File: src/rtl/uart_serial_transmitter_if.sv
// Byte-stream handshake between a producer and the UART transmitter.
// The producer drives data/valid; the transmitter answers with ready.
interface uart_serial_transmitter_if;
    logic [7:0] transmit_data;
    logic       transmit_valid;
    logic       transmit_ready;

    modport master (output transmit_data, output transmit_valid, input transmit_ready);
    modport slave  (input transmit_data, input transmit_valid, output transmit_ready);
endinterface

File: src/rtl/uart_serial_transmitter.sv
// 8N1/8N2 UART transmitter: small input FIFO feeding a start/data/stop framing FSM.
// Back-to-back queued bytes are sent with no idle gap between frames.
module uart_serial_transmitter #(
    parameter int CLOCK_FREQ = 100000000,
    parameter int BAUD_RATE  = 115200,
    parameter int FIFO_DEPTH = 4,
    parameter int STOP_BITS  = 1
) (
    input  logic                       clk,
    input  logic                       reset_n,
    uart_serial_transmitter_if.slave   tx_if,
    output logic                       serial_tx,
    output logic                       busy
);

    localparam int CLKS_PER_BIT = CLOCK_FREQ / BAUD_RATE;
    localparam int STOP_CLKS    = STOP_BITS * CLKS_PER_BIT;
    localparam int CNT_W        = $clog2(STOP_CLKS);
    localparam int PTR_W        = $clog2(FIFO_DEPTH);

    localparam logic [CNT_W-1:0] BIT_LAST  = CNT_W'(CLKS_PER_BIT - 1);
    localparam logic [CNT_W-1:0] STOP_LAST = CNT_W'(STOP_CLKS - 1);
    localparam logic [PTR_W:0]   FULL_CNT  = (PTR_W + 1)'(FIFO_DEPTH);

    typedef enum logic [1:0] {IDLE, START, DATA, STOP} state_e;

    logic [1:0]       rst_sync_q;
    logic             rst_n_int;

    logic [7:0]       mem_q [FIFO_DEPTH];
    logic [PTR_W-1:0] wr_ptr_q, wr_ptr_d;
    logic [PTR_W-1:0] rd_ptr_q, rd_ptr_d;
    logic [PTR_W:0]   count_q, count_d;
    logic             push, pop;

    state_e           state_q, state_d;
    logic [CNT_W-1:0] cnt_q, cnt_d;
    logic [2:0]       idx_q, idx_d;
    logic [7:0]       shift_q, shift_d;
    logic             tx_q, tx_d;

    // Reset asserts asynchronously but releases on a clock edge.
    always_ff @(posedge clk or negedge reset_n) begin
        if (!reset_n) rst_sync_q <= 2'b00;
        else          rst_sync_q <= {rst_sync_q[0], 1'b1};
    end
    assign rst_n_int = rst_sync_q[1];

    assign tx_if.transmit_ready = (count_q != FULL_CNT);
    assign push                 = tx_if.transmit_valid && tx_if.transmit_ready;

    always_comb begin
        wr_ptr_d = wr_ptr_q;
        rd_ptr_d = rd_ptr_q;
        count_d  = count_q;
        if (push) wr_ptr_d = wr_ptr_q + PTR_W'(1);
        if (pop)  rd_ptr_d = rd_ptr_q + PTR_W'(1);
        case ({push, pop})
            2'b10:   count_d = count_q + (PTR_W + 1)'(1);
            2'b01:   count_d = count_q - (PTR_W + 1)'(1);
            default: count_d = count_q;
        endcase
    end

    always_ff @(posedge clk) begin
        if (push) mem_q[wr_ptr_q] <= tx_if.transmit_data;
    end

    // State register: control resets, the shift register holds data only.
    always_ff @(posedge clk or negedge rst_n_int) begin
        if (!rst_n_int) begin
            wr_ptr_q <= '0;
            rd_ptr_q <= '0;
            count_q  <= '0;
            state_q  <= IDLE;
            cnt_q    <= '0;
            idx_q    <= '0;
            tx_q     <= 1'b1;
        end else begin
            wr_ptr_q <= wr_ptr_d;
            rd_ptr_q <= rd_ptr_d;
            count_q  <= count_d;
            state_q  <= state_d;
            cnt_q    <= cnt_d;
            idx_q    <= idx_d;
            tx_q     <= tx_d;
        end
    end

    always_ff @(posedge clk) begin
        shift_q <= shift_d;
    end

    // Next-state logic; STOP reloads straight into START so frames abut.
    always_comb begin
        state_d = state_q;
        cnt_d   = cnt_q;
        idx_d   = idx_q;
        shift_d = shift_q;
        pop     = 1'b0;
        case (state_q)
            IDLE: begin
                if (count_q != '0) begin
                    pop     = 1'b1;
                    shift_d = mem_q[rd_ptr_q];
                    cnt_d   = '0;
                    state_d = START;
                end
            end
            START: begin
                if (cnt_q == BIT_LAST) begin
                    cnt_d   = '0;
                    idx_d   = '0;
                    state_d = DATA;
                end else begin
                    cnt_d = cnt_q + CNT_W'(1);
                end
            end
            DATA: begin
                if (cnt_q == BIT_LAST) begin
                    cnt_d   = '0;
                    shift_d = {1'b0, shift_q[7:1]};
                    idx_d   = idx_q + 3'd1;
                    if (idx_q == 3'd7) state_d = STOP;
                end else begin
                    cnt_d = cnt_q + CNT_W'(1);
                end
            end
            STOP: begin
                if (cnt_q == STOP_LAST) begin
                    cnt_d = '0;
                    if (count_q != '0) begin
                        pop     = 1'b1;
                        shift_d = mem_q[rd_ptr_q];
                        state_d = START;
                    end else begin
                        state_d = IDLE;
                    end
                end else begin
                    cnt_d = cnt_q + CNT_W'(1);
                end
            end
            default: state_d = IDLE;
        endcase
    end

    // Line level is decoded from the next state so the pin is a plain flop.
    always_comb begin
        tx_d = 1'b1;
        case (state_d)
            IDLE:    tx_d = 1'b1;
            START:   tx_d = 1'b0;
            DATA:    tx_d = shift_d[0];
            STOP:    tx_d = 1'b1;
            default: tx_d = 1'b1;
        endcase
    end

    assign serial_tx = tx_q;
    assign busy      = (state_q != IDLE) || (count_q != '0);

endmodule

File: src/flat_wrapper.sv
// flat-port wrapper written by rule: the top's interface ports become plain ports
module uart_serial_transmitter_flat 
#(
    parameter int CLOCK_FREQ = 100000000,
    parameter int BAUD_RATE  = 115200,
    parameter int FIFO_DEPTH = 4,
    parameter int STOP_BITS  = 1
)
  (clk, reset_n, serial_tx, busy, tx_if_transmit_data, tx_if_transmit_valid, tx_if_transmit_ready);
  uart_serial_transmitter_if tx_if_i ();
  input  logic clk;
  input  logic reset_n;
  output logic serial_tx;
  output logic busy;
  input wire logic [$bits(tx_if_i.transmit_data)-1:0] tx_if_transmit_data;
  input wire logic [$bits(tx_if_i.transmit_valid)-1:0] tx_if_transmit_valid;
  output wire logic [$bits(tx_if_i.transmit_ready)-1:0] tx_if_transmit_ready;
  assign tx_if_i.transmit_data = tx_if_transmit_data;
  assign tx_if_i.transmit_valid = tx_if_transmit_valid;
  assign tx_if_transmit_ready = tx_if_i.transmit_ready;
  uart_serial_transmitter #(.CLOCK_FREQ(CLOCK_FREQ), .BAUD_RATE(BAUD_RATE), .FIFO_DEPTH(FIFO_DEPTH), .STOP_BITS(STOP_BITS)) u_core (.clk(clk), .reset_n(reset_n), .tx_if(tx_if_i), .serial_tx(serial_tx), .busy(busy));
endmodule
File: config.mk
export PLATFORM = asap7
export DESIGN_NAME = uart_serial_transmitter_flat
export DESIGN_NICKNAME = d
export VERILOG_FILES = /design/src/rtl/uart_serial_transmitter_if.sv /design/src/rtl/uart_serial_transmitter.sv /design/src/flat_wrapper.sv
export SDC_FILE = /design/constraint.sdc
export NUM_CORES = 1
export LEC_CHECK = 0
export ABC_CLOCK_PERIOD_IN_PS = 490
export BUFFER_PORTS_ARGS = -buffer_cell BUFx3_ASAP7_75t_R
export CORE_MARGIN = 1.2
export CORE_UTILIZATION = 34
export CORNER = BC
export DETAILED_ROUTE_END_ITERATION = 8
export GPL_TIMING_DRIVEN = 0
export MAX_ROUTING_LAYER = M5
export SLEW_MARGIN = 40
export SYNTH_ARGS = -nofsm -noshare
export SYNTH_HDL_FRONTEND = slang
export SYNTH_SLANG_ARGS = --single-unit
File: constraint.sdc
# times in ps, capacitances in fF
create_clock -name clk -period 490 [get_ports clk]
set_clock_uncertainty 20 [all_clocks]
set_input_delay 122.5 -clock clk [delete_from_list [all_inputs] [get_ports clk]]
set_output_delay 122.5 -clock clk [all_outputs]
set_load 1 [all_outputs]
-- After elaboration in Yosys (flattened, before gate mapping)
Memory sizes are Yosys's and may differ from the RTL's.
Index checks and enable logic that the tools add are counted.
Widths: inputs -> output; s select.
- bits in registers: 33
- RAM bits: 32
- output and inout port bits: 3
- word-level logic and storage cells: 69
- memories kept: 1
- memories (name ; words ; bits a word ; read ports ; clocked after Yosys merged registers in ; write ports ; line ; text):
    u_core.mem_q ; 4 ; 8 ; 1 ; 0 ; 1 ; uart_serial_transmitter.sv:30 ; logic [7:0] mem_q [FIFO_DEPTH];
- add/subtract/negate cells: 6
- equal/unequal tests: 15
- mux-type cells: 24
- reductions and logical operators: 13
- operators by type and width (cell ; number):
    $mux 8 ; 3
    $pmux 8 s3 ; 1
    $mux 10 ; 2
    $pmux 10 s2 ; 1
    $pmux 3 s2 ; 2
    $add 10x1->10 const B ; 1
    $eq 10x10->1 const B ; 1
    $eq 2x2->1 const B ; 5
    $mux 2 ; 5
    $ne 2x1->1 const B ; 4
    $pmux 2 s4 ; 1
    $add 3x1->3 const B ; 2
    $eq 2x1->1 const B ; 3
    $mux 3 ; 2
    $reduce_and 3->1 ; 2
    $reduce_bool 2->1 ; 3
    $reduce_bool 3->1 ; 2
    $mux 1 ; 5
    $add 2x1->2 const B ; 2
    $logic_not 2->1 ; 2
    $eq 3x3->1 const B ; 1
    $ne 3x3->1 const B ; 1
    $pmux 1 s3 ; 1
    $reduce_or 3->1 ; 1
    other kinds (5) ; 5

-- Depth between registers and ports, before layout
Gate-level depths: netlist (run 1).
- word-level depth: 7
- mapped depth: 9
- gate-level depth less buffers: 6

-- Worst setup path after synthesis (run 1)
OpenSTA, ideal clock, no wires.
- kind: flip-flop to output port
- start: register u_core.count_q[2]
- end: output busy
- arrival time: 120.6 ps
- data required time: 347.5 ps
- slack: 226.9 ps
- stages on the path, launching flop included: 4
- cells stage by stage: DFFASRHQNx1 -> AND3x1 -> AND2x2 -> INVx1
- cells in the longest elaborated chain, start to end: 2
- RTL lines (element ; line ; text):
    from (decl) ; uart_serial_transmitter.sv:33 ; logic [PTR_W:0] count_q, count_d;
    from (signal assigned) ; uart_serial_transmitter.sv:82 ; count_q <= count_d;
    $reduce_bool 3->1 ; uart_serial_transmitter.sv:160 ; assign busy = (state_q != IDLE) || (count_q != '0);
    $logic_or 1x1->1 ; uart_serial_transmitter.sv:160 ;
    to (decl) ; flat_wrapper.sv:14 ; output logic busy;
No other way between the ends.

-- Worst setup path after layout (run 1)
Ends and elaborated chain as after synthesis.

==> results of run 1 <==
==> kinds of logic (layout without fill, tap and decap cells) <==
kind of cell,Yosys count,count (layout),synth area share
simple gates,113,113,0.216
compound gates,107,107,0.230
buf+inv,68,97,0.0799
flops,65,65,0.442
xor+xnor,9,9,0.0302
other cells,1,26,0.000915
==> sequential cells by signal, summed over array words and instances (netlist names), 2 cells and up <==
| name | count |
|---|---|
| u_core.rd_ptr_q | 2 |
| u_core.state_q | 2 |
| u_core.mem_q | 32 |
| u_core.cnt_q | 10 |
| u_core.shift_q | 8 |
| u_core.count_q | 3 |
| u_core.wr_ptr_q | 2 |
| u_core.rst_sync_q | 2 |
| u_core.idx_q | 3 |
==> worst max-delay path, cell delays in order (launching register included) <==
cell         delay (ps)
DFFASRHQNx1          59
AND3x1               33
AND2x2               28
INVx1                13
BUFx3                15
==> per-stage QoR <==
stage | instance area, µm² | hold slack [ps] | total power [mW]
after floorplan | 48.9 | 10.8 | 0.550
after CTS | 55.4 | 11.8 | 0.809
final | 55.4 | 11.5 | 0.806
after global routing | 55.4 | 12.9 | 0.831
after global placement | 52.5 | 12.0 | 0.572
after detailed placement | 52.5 | 11.7 | 0.574
==> where the power goes <==
part	internal (mW)	switching (mW)
registers	0.285	0.0468
clock network	0.157	0.0814
logic	0.133	0.102
total	0.575	0.230
==> synthesized netlist by cell type (3+ instances only) <==
library cell  instances
INVx1                49
AND3x1               10
AND4x1                6
OA211x2              16
NOR2x1               42
AO221x1               8
DFFASRHQNx1          25
OR2x2                 5
BUFx6f                3
OA21x2               14
BUFx2                11
NAND2x1              20
OR3x1                 7
BUFx3                 5
OR4x1                 4
OAI21x1               4
AO21x2                3
AND2x2               12
XNOR2x2               8
AO21x1               54
DFFHQNx1             40
==> final cells by class <==
type                            count  share of cell area
Timing Repair Buffer               13              0.0205
Clock buffer                       14              0.0494
Sequential cell                    65               0.381
Multi-Input combinational cell    229               0.411
Inverter                           49              0.0387
Buffer                             19              0.0302
Tap cell                           86              0.0452
Tie cell                           26              0.0205
Clock inverter                      2             0.00316
==> per-layer routing <==
metal | share of wire | wire [µm] | vias up
M5 | 0.031 | 25 | 0
M3 | 0.48 | 390 | 92
M2 | 0.44 | 361 | 1721
M4 | 0.047 | 38 | 21
M6 | 0 | 0 | 0
M7 | 0 | 0 | -
M1 | - | - | 1292
==> path summary, 6_finish.rpt <==
kind	start	to	slack [ps]	cells after the start
max	u_core.count_q[2]	busy	149	4
min	u_core.rst_sync_q[0]	u_core.rst_sync_q[1]	12	1
max reg2reg	u_core.cnt_q[1]	u_core.serial_tx	244	6
min reg2reg	u_core.rst_sync_q[0]	u_core.rst_sync_q[1]	12	1
max in group asynchronous	u_core.rst_sync_q[1]	u_core.serial_tx	347	1
min in group asynchronous	u_core.rst_sync_q[1]	u_core.wr_ptr_q[1]	41	1
==> qor.yml, run 1 <==
outcome:
  outcome: "finished clean"
cts:
  clock-root-buffer: "BUFx4"
  htreeDepth: 3
  postCtsSetupBuffers: 0
  cts_resized: 0
  clk_path_buf_depth: 2
  clk_pin_slew_worst_paths_ps: 17
  clkLatencyLatePin_ps: 47
  cts_tree: "done"
  ctsHoldBuffers: 0
  cts.sinks: 65
  cts_buffers: 9
yosys:
  yosysSeqAreaShare: 0.442
  yosysTopAreaCell: "DFFHQNx1"
  synth_cells: 363
  ys_types: 34
  ys_ff_latch: 65
  synth_top_area_frac: 0.244
  synth_area_per_cell_um2: 0.132
  synthFlopType: "DFFHQNx1"
  syn_area_um2: 47.8
  async_flop_share: 0.385
  yosys_warnings: 1
  synth.top_cells.by_area: "DFFHQNx1 (24%), DFFASRHQNx1 (20%), AO21x1 (9.9%)"
power_and_ir_drop:
  power_density_nw_per_um2: 14500
  ir_worst_vdd_mv: 4.58
  leakage_nw: 32.6
placement:
  gp_congestion: 0.530
  hpwl_um: 583
  dp.cells: 487
  numPortBuffers: 13
  pre_cts_ws_ps: 201
job:
  drv_cap: 0
cells_and_area:
  nets: 423
  seq_area_um2: 21.1
  layout_common_cells: "AO21x1 (54), INVx1 (49), NOR2x1 (42), DFFHQNx1 (40), TIEHIx1 (26)"
  instances_no_fill: 503
  multi_input_area_um2: 22.8
  fillCellCount: 679
  final_common_cell: "AO21x1"
  syn2layout_area_growth_pct: 16.0
  drive_gt1_frac: 0.261
  antennaDiodeCount: 0
  final_util: 0.406
sta:
  period_needed_ps: 341
  drv_slew: 0
  fmax_mhz: 2940
  period_share: 0.695
  hold_violations: 0
  tns_ps: 0
  slew_headroom: 0.539
  worst_pin_slew_ps: 147
  rsz0062_at_grt: "false"
  finalSetupViolCount: 0
  setup_slack_ps: 149
route:
  drt-wirelength-per-cell_um: 1.62
  vias: 3126
  routed_wl_um: 816
  drc: 0
  vias_per_cell: 6.21
  drt_iter0_drc: 59
  antenna_left: 0
  firstDrtPassIters: 4
global_route:
  gr-usage-m3: 0.0971
  grt_pass1_wl_mm: 1.36
  grt_max_degree: 24
  overflow: 0
  grt_use_m2: 0.117
  busiest_layer: "M2"
  use_m4: 0.0152
  track_usage: 0.0668
  first_global_vias: 2926
critical_path:
  cp-end-kind: "primary output"
  critPathArrivalTime_ps: 198
  start_kind: "flop"
  cp_data_required_time_ps: 348
  crit_fanout: 10
  path_class: "reg2out"
floorplan:
  core_region_area_um2: 137
  ios: 14
  die-height_um: 14.3
  dieArea_um2: 203
  initial_core_util: 0.350
  die_w_um: 14.3
  rows: 43
worst_hold_path:
  worst_hold_path_type: "reg2reg"
No activity file was read; power rests on OpenSTA's default activity.
==> run 2, diff against run 1 <==
--- a/config.mk
+++ b/config.mk
@@ -5,7 +5,7 @@
 export SDC_FILE = /design/constraint.sdc
 export NUM_CORES = 1
 export LEC_CHECK = 0
-export ABC_CLOCK_PERIOD_IN_PS = 490
+export ABC_CLOCK_PERIOD_IN_PS = 310
 export BUFFER_PORTS_ARGS = -buffer_cell BUFx3_ASAP7_75t_R
 export CORE_MARGIN = 1.2
 export CORE_UTILIZATION = 34
==> constraint.sdc (replaced) <==
# times in ps, capacitances in fF
create_clock -name clk -period 310 [get_ports clk]
set_clock_uncertainty 20 [all_clocks]
set_input_delay 77.5 -clock clk [delete_from_list [all_inputs] [get_ports clk]]
set_output_delay 77.5 -clock clk [all_outputs]
set_load 1 [all_outputs]
==> run 2 against run 1 <==
Utilization is 0.053 points higher. Final cell count up 0.20%. Sequential power increased by 58%. Combinational power rose by 58%. Cell area increased by 0.13%. Critical path depth unchanged. Wire length down 0.25%. Flip-flop and latch count unchanged. First-iteration DRC count up 22%. Hold slack worse by 1.3 ps. Critical endpoint unchanged.
==> qor.yml, run 2 (same netlist as run 1, synthesis figures left out) <==
cts:
  clkLatencyLatePin_ps: 47
  cts_resized: 0
  clock-root-buffer: "BUFx4"
  clk_pin_slew_worst_paths_ps: 17
  htreeDepth: 3
  cts.sinks: 65
  clk_path_buf_depth: 2
  cts_buffers: 9
  cts_tree: "done"
  postCtsSetupBuffers: 0
global_route:
  grt_pass1_wl_mm: 1.36
  track_usage: 0.0669
  grt_max_degree: 24
  overflow: 0
  first_global_vias: 2929
route:
  routed_wl_um: 814
  vias: 3157
  antenna_left: 0
  vias_per_cell: 6.26
  wl_m2_um: 357
  drc: 0
  drt_iter0_drc: 72
  wl_m4_um: 42
  drt-wirelength-per-cell_um: 1.62
  firstDrtPassIters: 4
  wl_m3_um: 388
cells_and_area:
  final_common_cell: "AO21x1"
  syn2layout_area_growth_pct: 16.2
  drive_gt1_frac: 0.263
  largest_reg_flops: 32
  reg.largest.list: "u_core.mem_q: 32 flops, u_core.cnt_q: 10 flops, u_core.shift_q: 8 flops"
  antennaDiodeCount: 0
  nets: 424
  layout_common_cells: "AO21x1 (54), INVx1 (49), NOR2x1 (42), DFFHQNx1 (40), TIEHIx1 (26)"
  largest_register: "u_core.mem_q"
critical_path:
  cp-end-kind: "primary output"
  start_kind: "flop"
  critPathArrivalTime_ps: 198
  path_class: "reg2out"
  crit_fanout: 10
  cp_data_required_time_ps: 213
floorplan:
  ios: 14
  core_region_area_um2: 137
  initial_core_util: 0.350
  die_w_um: 14.3
  die-height_um: 14.3
  rows: 43
  dieArea_um2: 203
sta:
  period_needed_ps: 296
  fmax_mhz: 3380
  tns_ps: 0
  slew_headroom: 0.542
  finalSetupViolCount: 0
  holdWs_ps: 10.2
  hold_violations: 0
  rsz0062_at_grt: "false"
  drv_slew: 0
  period_share: 0.954
  worst_pin_slew_ps: 147
power_and_ir_drop:
  leakage_nw: 32.7
  sequentialPowerShare: 0.412
  p_sw_frac: 0.286
  power_density_nw_per_um2: 22900
  p_comb_frac: 0.292
  power.internal_mw: 0.910
  ir_worst_vdd_mv: 7.23
  p_switching_mw: 0.364
  p_total_mw: 1.27
  p_clk_frac: 0.296
worst_hold_path:
  worst_hold_path_type: "in2async"
outcome:
  outcome: "finished clean"
placement:
  hpwl_um: 583
  numPortBuffers: 13
  gp_congestion: 0.530
job:
  drv_cap: 0
run 2: changes by cell type in the layout (fill, tap and decap cells not counted), sizes merged:
cell / change
BUF: +1
run 2: final cells by class:
type / count / area, µm²
buffer: 19 / 1.68
clock buffer: 14 / 2.74
clock inverter: 2 / 0.175
fill: 681 / 81.2
inverter: 49 / 2.14
multi-input combinational: 229 / 22.8
sequential: 65 / 21.1
tap: 86 / 2.51
tie: 26 / 1.14
timing repair buffer: 14 / 1.21
run 2: power groups by stage:
stage / logic [mW] / registers (mW) / clock network, mW
CTS: 0.374 / 0.525 / 0.380
global placement: 0.369 / 0.535 / 0
detailed placement: 0.372 / 0.535 / 0
finish: 0.372 / 0.525 / 0.377
floorplan: 0.339 / 0.530 / 0
global route: 0.393 / 0.530 / 0.390
run 2: worst max-delay path, stage by stage, from the launching register on:
cell,delay [ps]
DFFASRHQNx1,59
AND3x1,33
AND2x2,28
INVx1,13
BUFx3,15
run 2: through the flow:
stage | setup WS, ps | instances | utilization | area [µm²]
global route | 5.12 | 504 | 0.406 | 55.5
finish | 14.1 | 504 | 0.406 | 55.5
floorplan | 84.8 | 388 | - | 48.9
global placement | 68.5 | 487 | 0.384 | 52.5
CTS | 12.8 | 504 | 0.406 | 55.5
detailed placement | 66.0 | 487 | 0.384 | 52.5
run 2: routing by layer:
| layer | GRT usage | part of all wire | vias to the layer above |
|---|---|---|---|
| M1 | - | - | 1294 |
| M2 | 0.118 | 0.44 | 1736 |
| M3 | 0.0971 | 0.48 | 106 |
| M4 | 0.0152 | 0.052 | 21 |
| M5 | 0.0219 | 0.031 | 0 |
| M6 | - | 0 | 0 |
| M7 | - | 0 | - |
run 2: final timing paths:
kind	slack [ps]	cells after the start	endpoint	from
max	14	4	busy	u_core.count_q[2]
min	10	2	u_core.rst_sync_q[1]	reset_n
max reg2reg	64	6	u_core.serial_tx	u_core.cnt_q[1]
min reg2reg	12	1	u_core.rst_sync_q[1]	u_core.rst_sync_q[0]
max in group asynchronous	168	1	u_core.serial_tx	u_core.rst_sync_q[1]
min in group clk	12	1	u_core.rst_sync_q[1]	u_core.rst_sync_q[0]
run 2: timing repair:
action | in CTS | in global routing
endpoints found under the setup margin | 0 | 0
hold buffers | 1 | 0
hold endpoints to repair | 2 | 0
==> run 3, diff against run 2 <==
--- a/config.mk
+++ b/config.mk
@@ -5,6 +5,7 @@
 export SDC_FILE = /design/constraint.sdc
 export NUM_CORES = 1
 export LEC_CHECK = 0
+export ABC_AREA = 1
 export ABC_CLOCK_PERIOD_IN_PS = 310
 export BUFFER_PORTS_ARGS = -buffer_cell BUFx3_ASAP7_75t_R
 export CORE_MARGIN = 1.2
==> run 3 against run 2 <==
Hold slack improved by 1.1 ps. Sequential share of layout area decreased by 0.85 points. Final cell count increased by 1.2%. Flip-flop and latch count unchanged. Synthesized cell count increased by 1.1%. Count of clock-buffer cells in the layout decreased by 4. Critical endpoint unchanged. Largest cell class unchanged.
==> qor.yml, run 3 <==
yosys:
  synth.top_cells.by_area: "DFFHQNx1 (23%), DFFASRHQNx1 (19%), NAND2x1 (8.7%)"
  syn_area_um2: 50.4
  synth_cells: 367
  synth_commonest_cells: "NAND2x1 (50), OA21x2 (42), DFFHQNx1 (40), INVx1 (40), AO21x1 (38)"
  synth_top_area_frac: 0.231
  ys_types: 34
  yosys_warnings: 1
  synth_area_per_cell_um2: 0.137
  yosysTopAreaCell: "DFFHQNx1"
  yosysMostFrequentCell: "NAND2x1"
  yosysSeqAreaShare: 0.419
  ys_ff_latch: 65
  async_flop_share: 0.385
  synthFlopType: "DFFHQNx1"
sta:
  slew_headroom: 0.535
  finalSetupViolCount: 0
  worst_pin_slew_ps: 149
  rsz0062_at_grt: "false"
  hold_violations: 0
  drv_slew: 0
  tns_ps: 0
  fmax_mhz: 3390
  period_needed_ps: 295
  period_share: 0.951
route:
  drt_iter0_drc: 46
  routed_wl_um: 864
  drc: 0
  wl_m3_um: 424
  drt-wirelength-per-cell_um: 1.69
  firstDrtPassIters: 3
  wl_m4_um: 51
  wl_m2_um: 366
  vias_per_cell: 6.24
  vias: 3180
  antenna_left: 0
floorplan:
  rows: 44
  dieArea_um2: 212
  initial_core_util: 0.351
  core_region_area_um2: 144
  ios: 14
  die_w_um: 14.6
  die-height_um: 14.6
global_route:
  grt_max_degree: 24
  grt_pass1_wl_mm: 1.43
  track_usage: 0.0687
  overflow: 0
  first_global_vias: 3006
critical_path:
  slowest_delay_ps: 62
  critical_path.top_delay_family: "flip-flops"
  cp_num_buf_inv: 2
  path_class: "reg2out"
  slowest_stage: "DFFASRHQNx1"
  crit_chain: "AND2x2, AND3x1, INVx1, BUFx3"
  ff2ff_setup_slack_ps: 66
  cp-end-kind: "primary output"
  critPathArrivalTime_ps: 197
  crit_fanout: 5
  start_kind: "flop"
  cp_data_required_time_ps: 213
power_and_ir_drop:
  leakage_nw: 33.8
  ir_worst_vdd_mv: 4.49
  power_density_nw_per_um2: 19100
cts:
  htreeDepth: 3
  clk_pin_slew_worst_paths_ps: 17
  cts_tree: "done"
  clk_path_buf_depth: 2
  postCtsSetupBuffers: 0
  cts_resized: 0
  clock-root-buffer: "BUFx4"
  cts_buffers: 9
  clkLatencyLatePin_ps: 47
  cts.sinks: 65
outcome:
  outcome: "finished clean"
cells_and_area:
  instances_no_fill: 510
  layout_common_cells: "NAND2x1 (50), OA21x2 (42), INVx1 (40), DFFHQNx1 (40), AO21x1 (38)"
  final_common_cell: "NAND2x1"
  reg.largest.list: "u_core.mem_q: 32 flops, u_core.cnt_q: 10 flops, u_core.shift_q: 8 flops"
  syn2layout_area_growth_pct: 12.7
  largest_register: "u_core.mem_q"
  largest_reg_flops: 32
  fillCellCount: 718
  antennaDiodeCount: 0
  drive_gt1_frac: 0.287
  nets: 428
worst_hold_path:
  worst_hold_path_type: "in2async"
placement:
  hpwl_um: 633
  dp.cells: 493
  numPortBuffers: 13
  gp_congestion: 0.611
job:
  drv_cap: 0
run 3: cell count changes after synthesis, sizes merged, moves of 9 or more:
cell | previous run | this run
NAND2 | 20 | 55
OAI21 | 4 | 13
OA211 | 16 | 0
OA21 | 14 | 42
NOR2 | 42 | 19
AOI21 | 1 | 12
AO21 | 57 | 38
run 3: metal layers:
layer	track usage	vias to the layer above	part of all wire
M1	-	1285	-
M2	0.123	1771	0.42
M3	0.104	102	0.49
M4	0.0142	22	0.059
M5	0.0165	0	0.025
M6	-	0	0
M7	-	-	0
run 3: cell families (layout without fill, tap and decap cells):
family / count (synthesis) / in the layout / synth area share
simple gates: 119 / 119 / 0.246
compound gates: 115 / 115 / 0.236
xor+xnor: 10 / 10 / 0.0327
buf+inv: 57 / 87 / 0.0651
flops: 65 / 65 / 0.419
other cells: 1 / 26 / 0.000868
run 3: what timing repair did:
action                                 4_1_cts  5_1_grt
hold buffers                                 1        0
endpoints found under the hold margin        2        0
setup endpoints to repair                    0        0
run 3: path summary, 6_finish.rpt:
check | startpoint | end | cells after the start
min in group clk | u_core.rst_sync_q[0] | u_core.rst_sync_q[1] | 1
min | reset_n | u_core.rst_sync_q[0] | 2
max in group asynchronous | u_core.rst_sync_q[1] | u_core.serial_tx | 1
min reg2reg | u_core.rst_sync_q[0] | u_core.rst_sync_q[1] | 1
max reg2reg | u_core.state_q[1] | u_core.shift_q[3] | 7
max | u_core.state_q[1] | busy | 4
run 3: layout make-up:
type / count / area (µm²) / area share
Tap cell: 88 / 2.57 / 0.0452
Inverter: 43 / 1.94 / 0.0341
Clock buffer: 10 / 0.991 / 0.0175
Timing Repair Buffer: 14 / 1.21 / 0.0213
Clock inverter: 6 / 0.525 / 0.00924
Buffer: 14 / 1.34 / 0.0236
Sequential cell: 65 / 21.1 / 0.372
Tie cell: 26 / 1.14 / 0.0200
Multi-Input combinational cell: 244 / 25.9 / 0.457
run 3: metrics by stage:
step	setup WS (ps)	total power, mW	hold slack, ps	util	area, µm²
floorplan	85.3	0.844	10.8	-	51.5
global placement	64.7	0.881	11.8	0.384	55.2
detailed placement	63.3	0.883	12.2	0.384	55.2
CTS	12.3	1.09	10.1	0.395	56.8
global route	5.21	1.12	8.37	0.395	56.8
finish	15.1	1.09	11.3	0.395	56.8
run 3: power by group:
part	switching (mW)	internal [mW]	total [mW]
Combinational	0.165	0.199	0.364
Clock	0.128	0.0861	0.214
Sequential	0.0692	0.439	0.508
Total	0.363	0.724	1.09
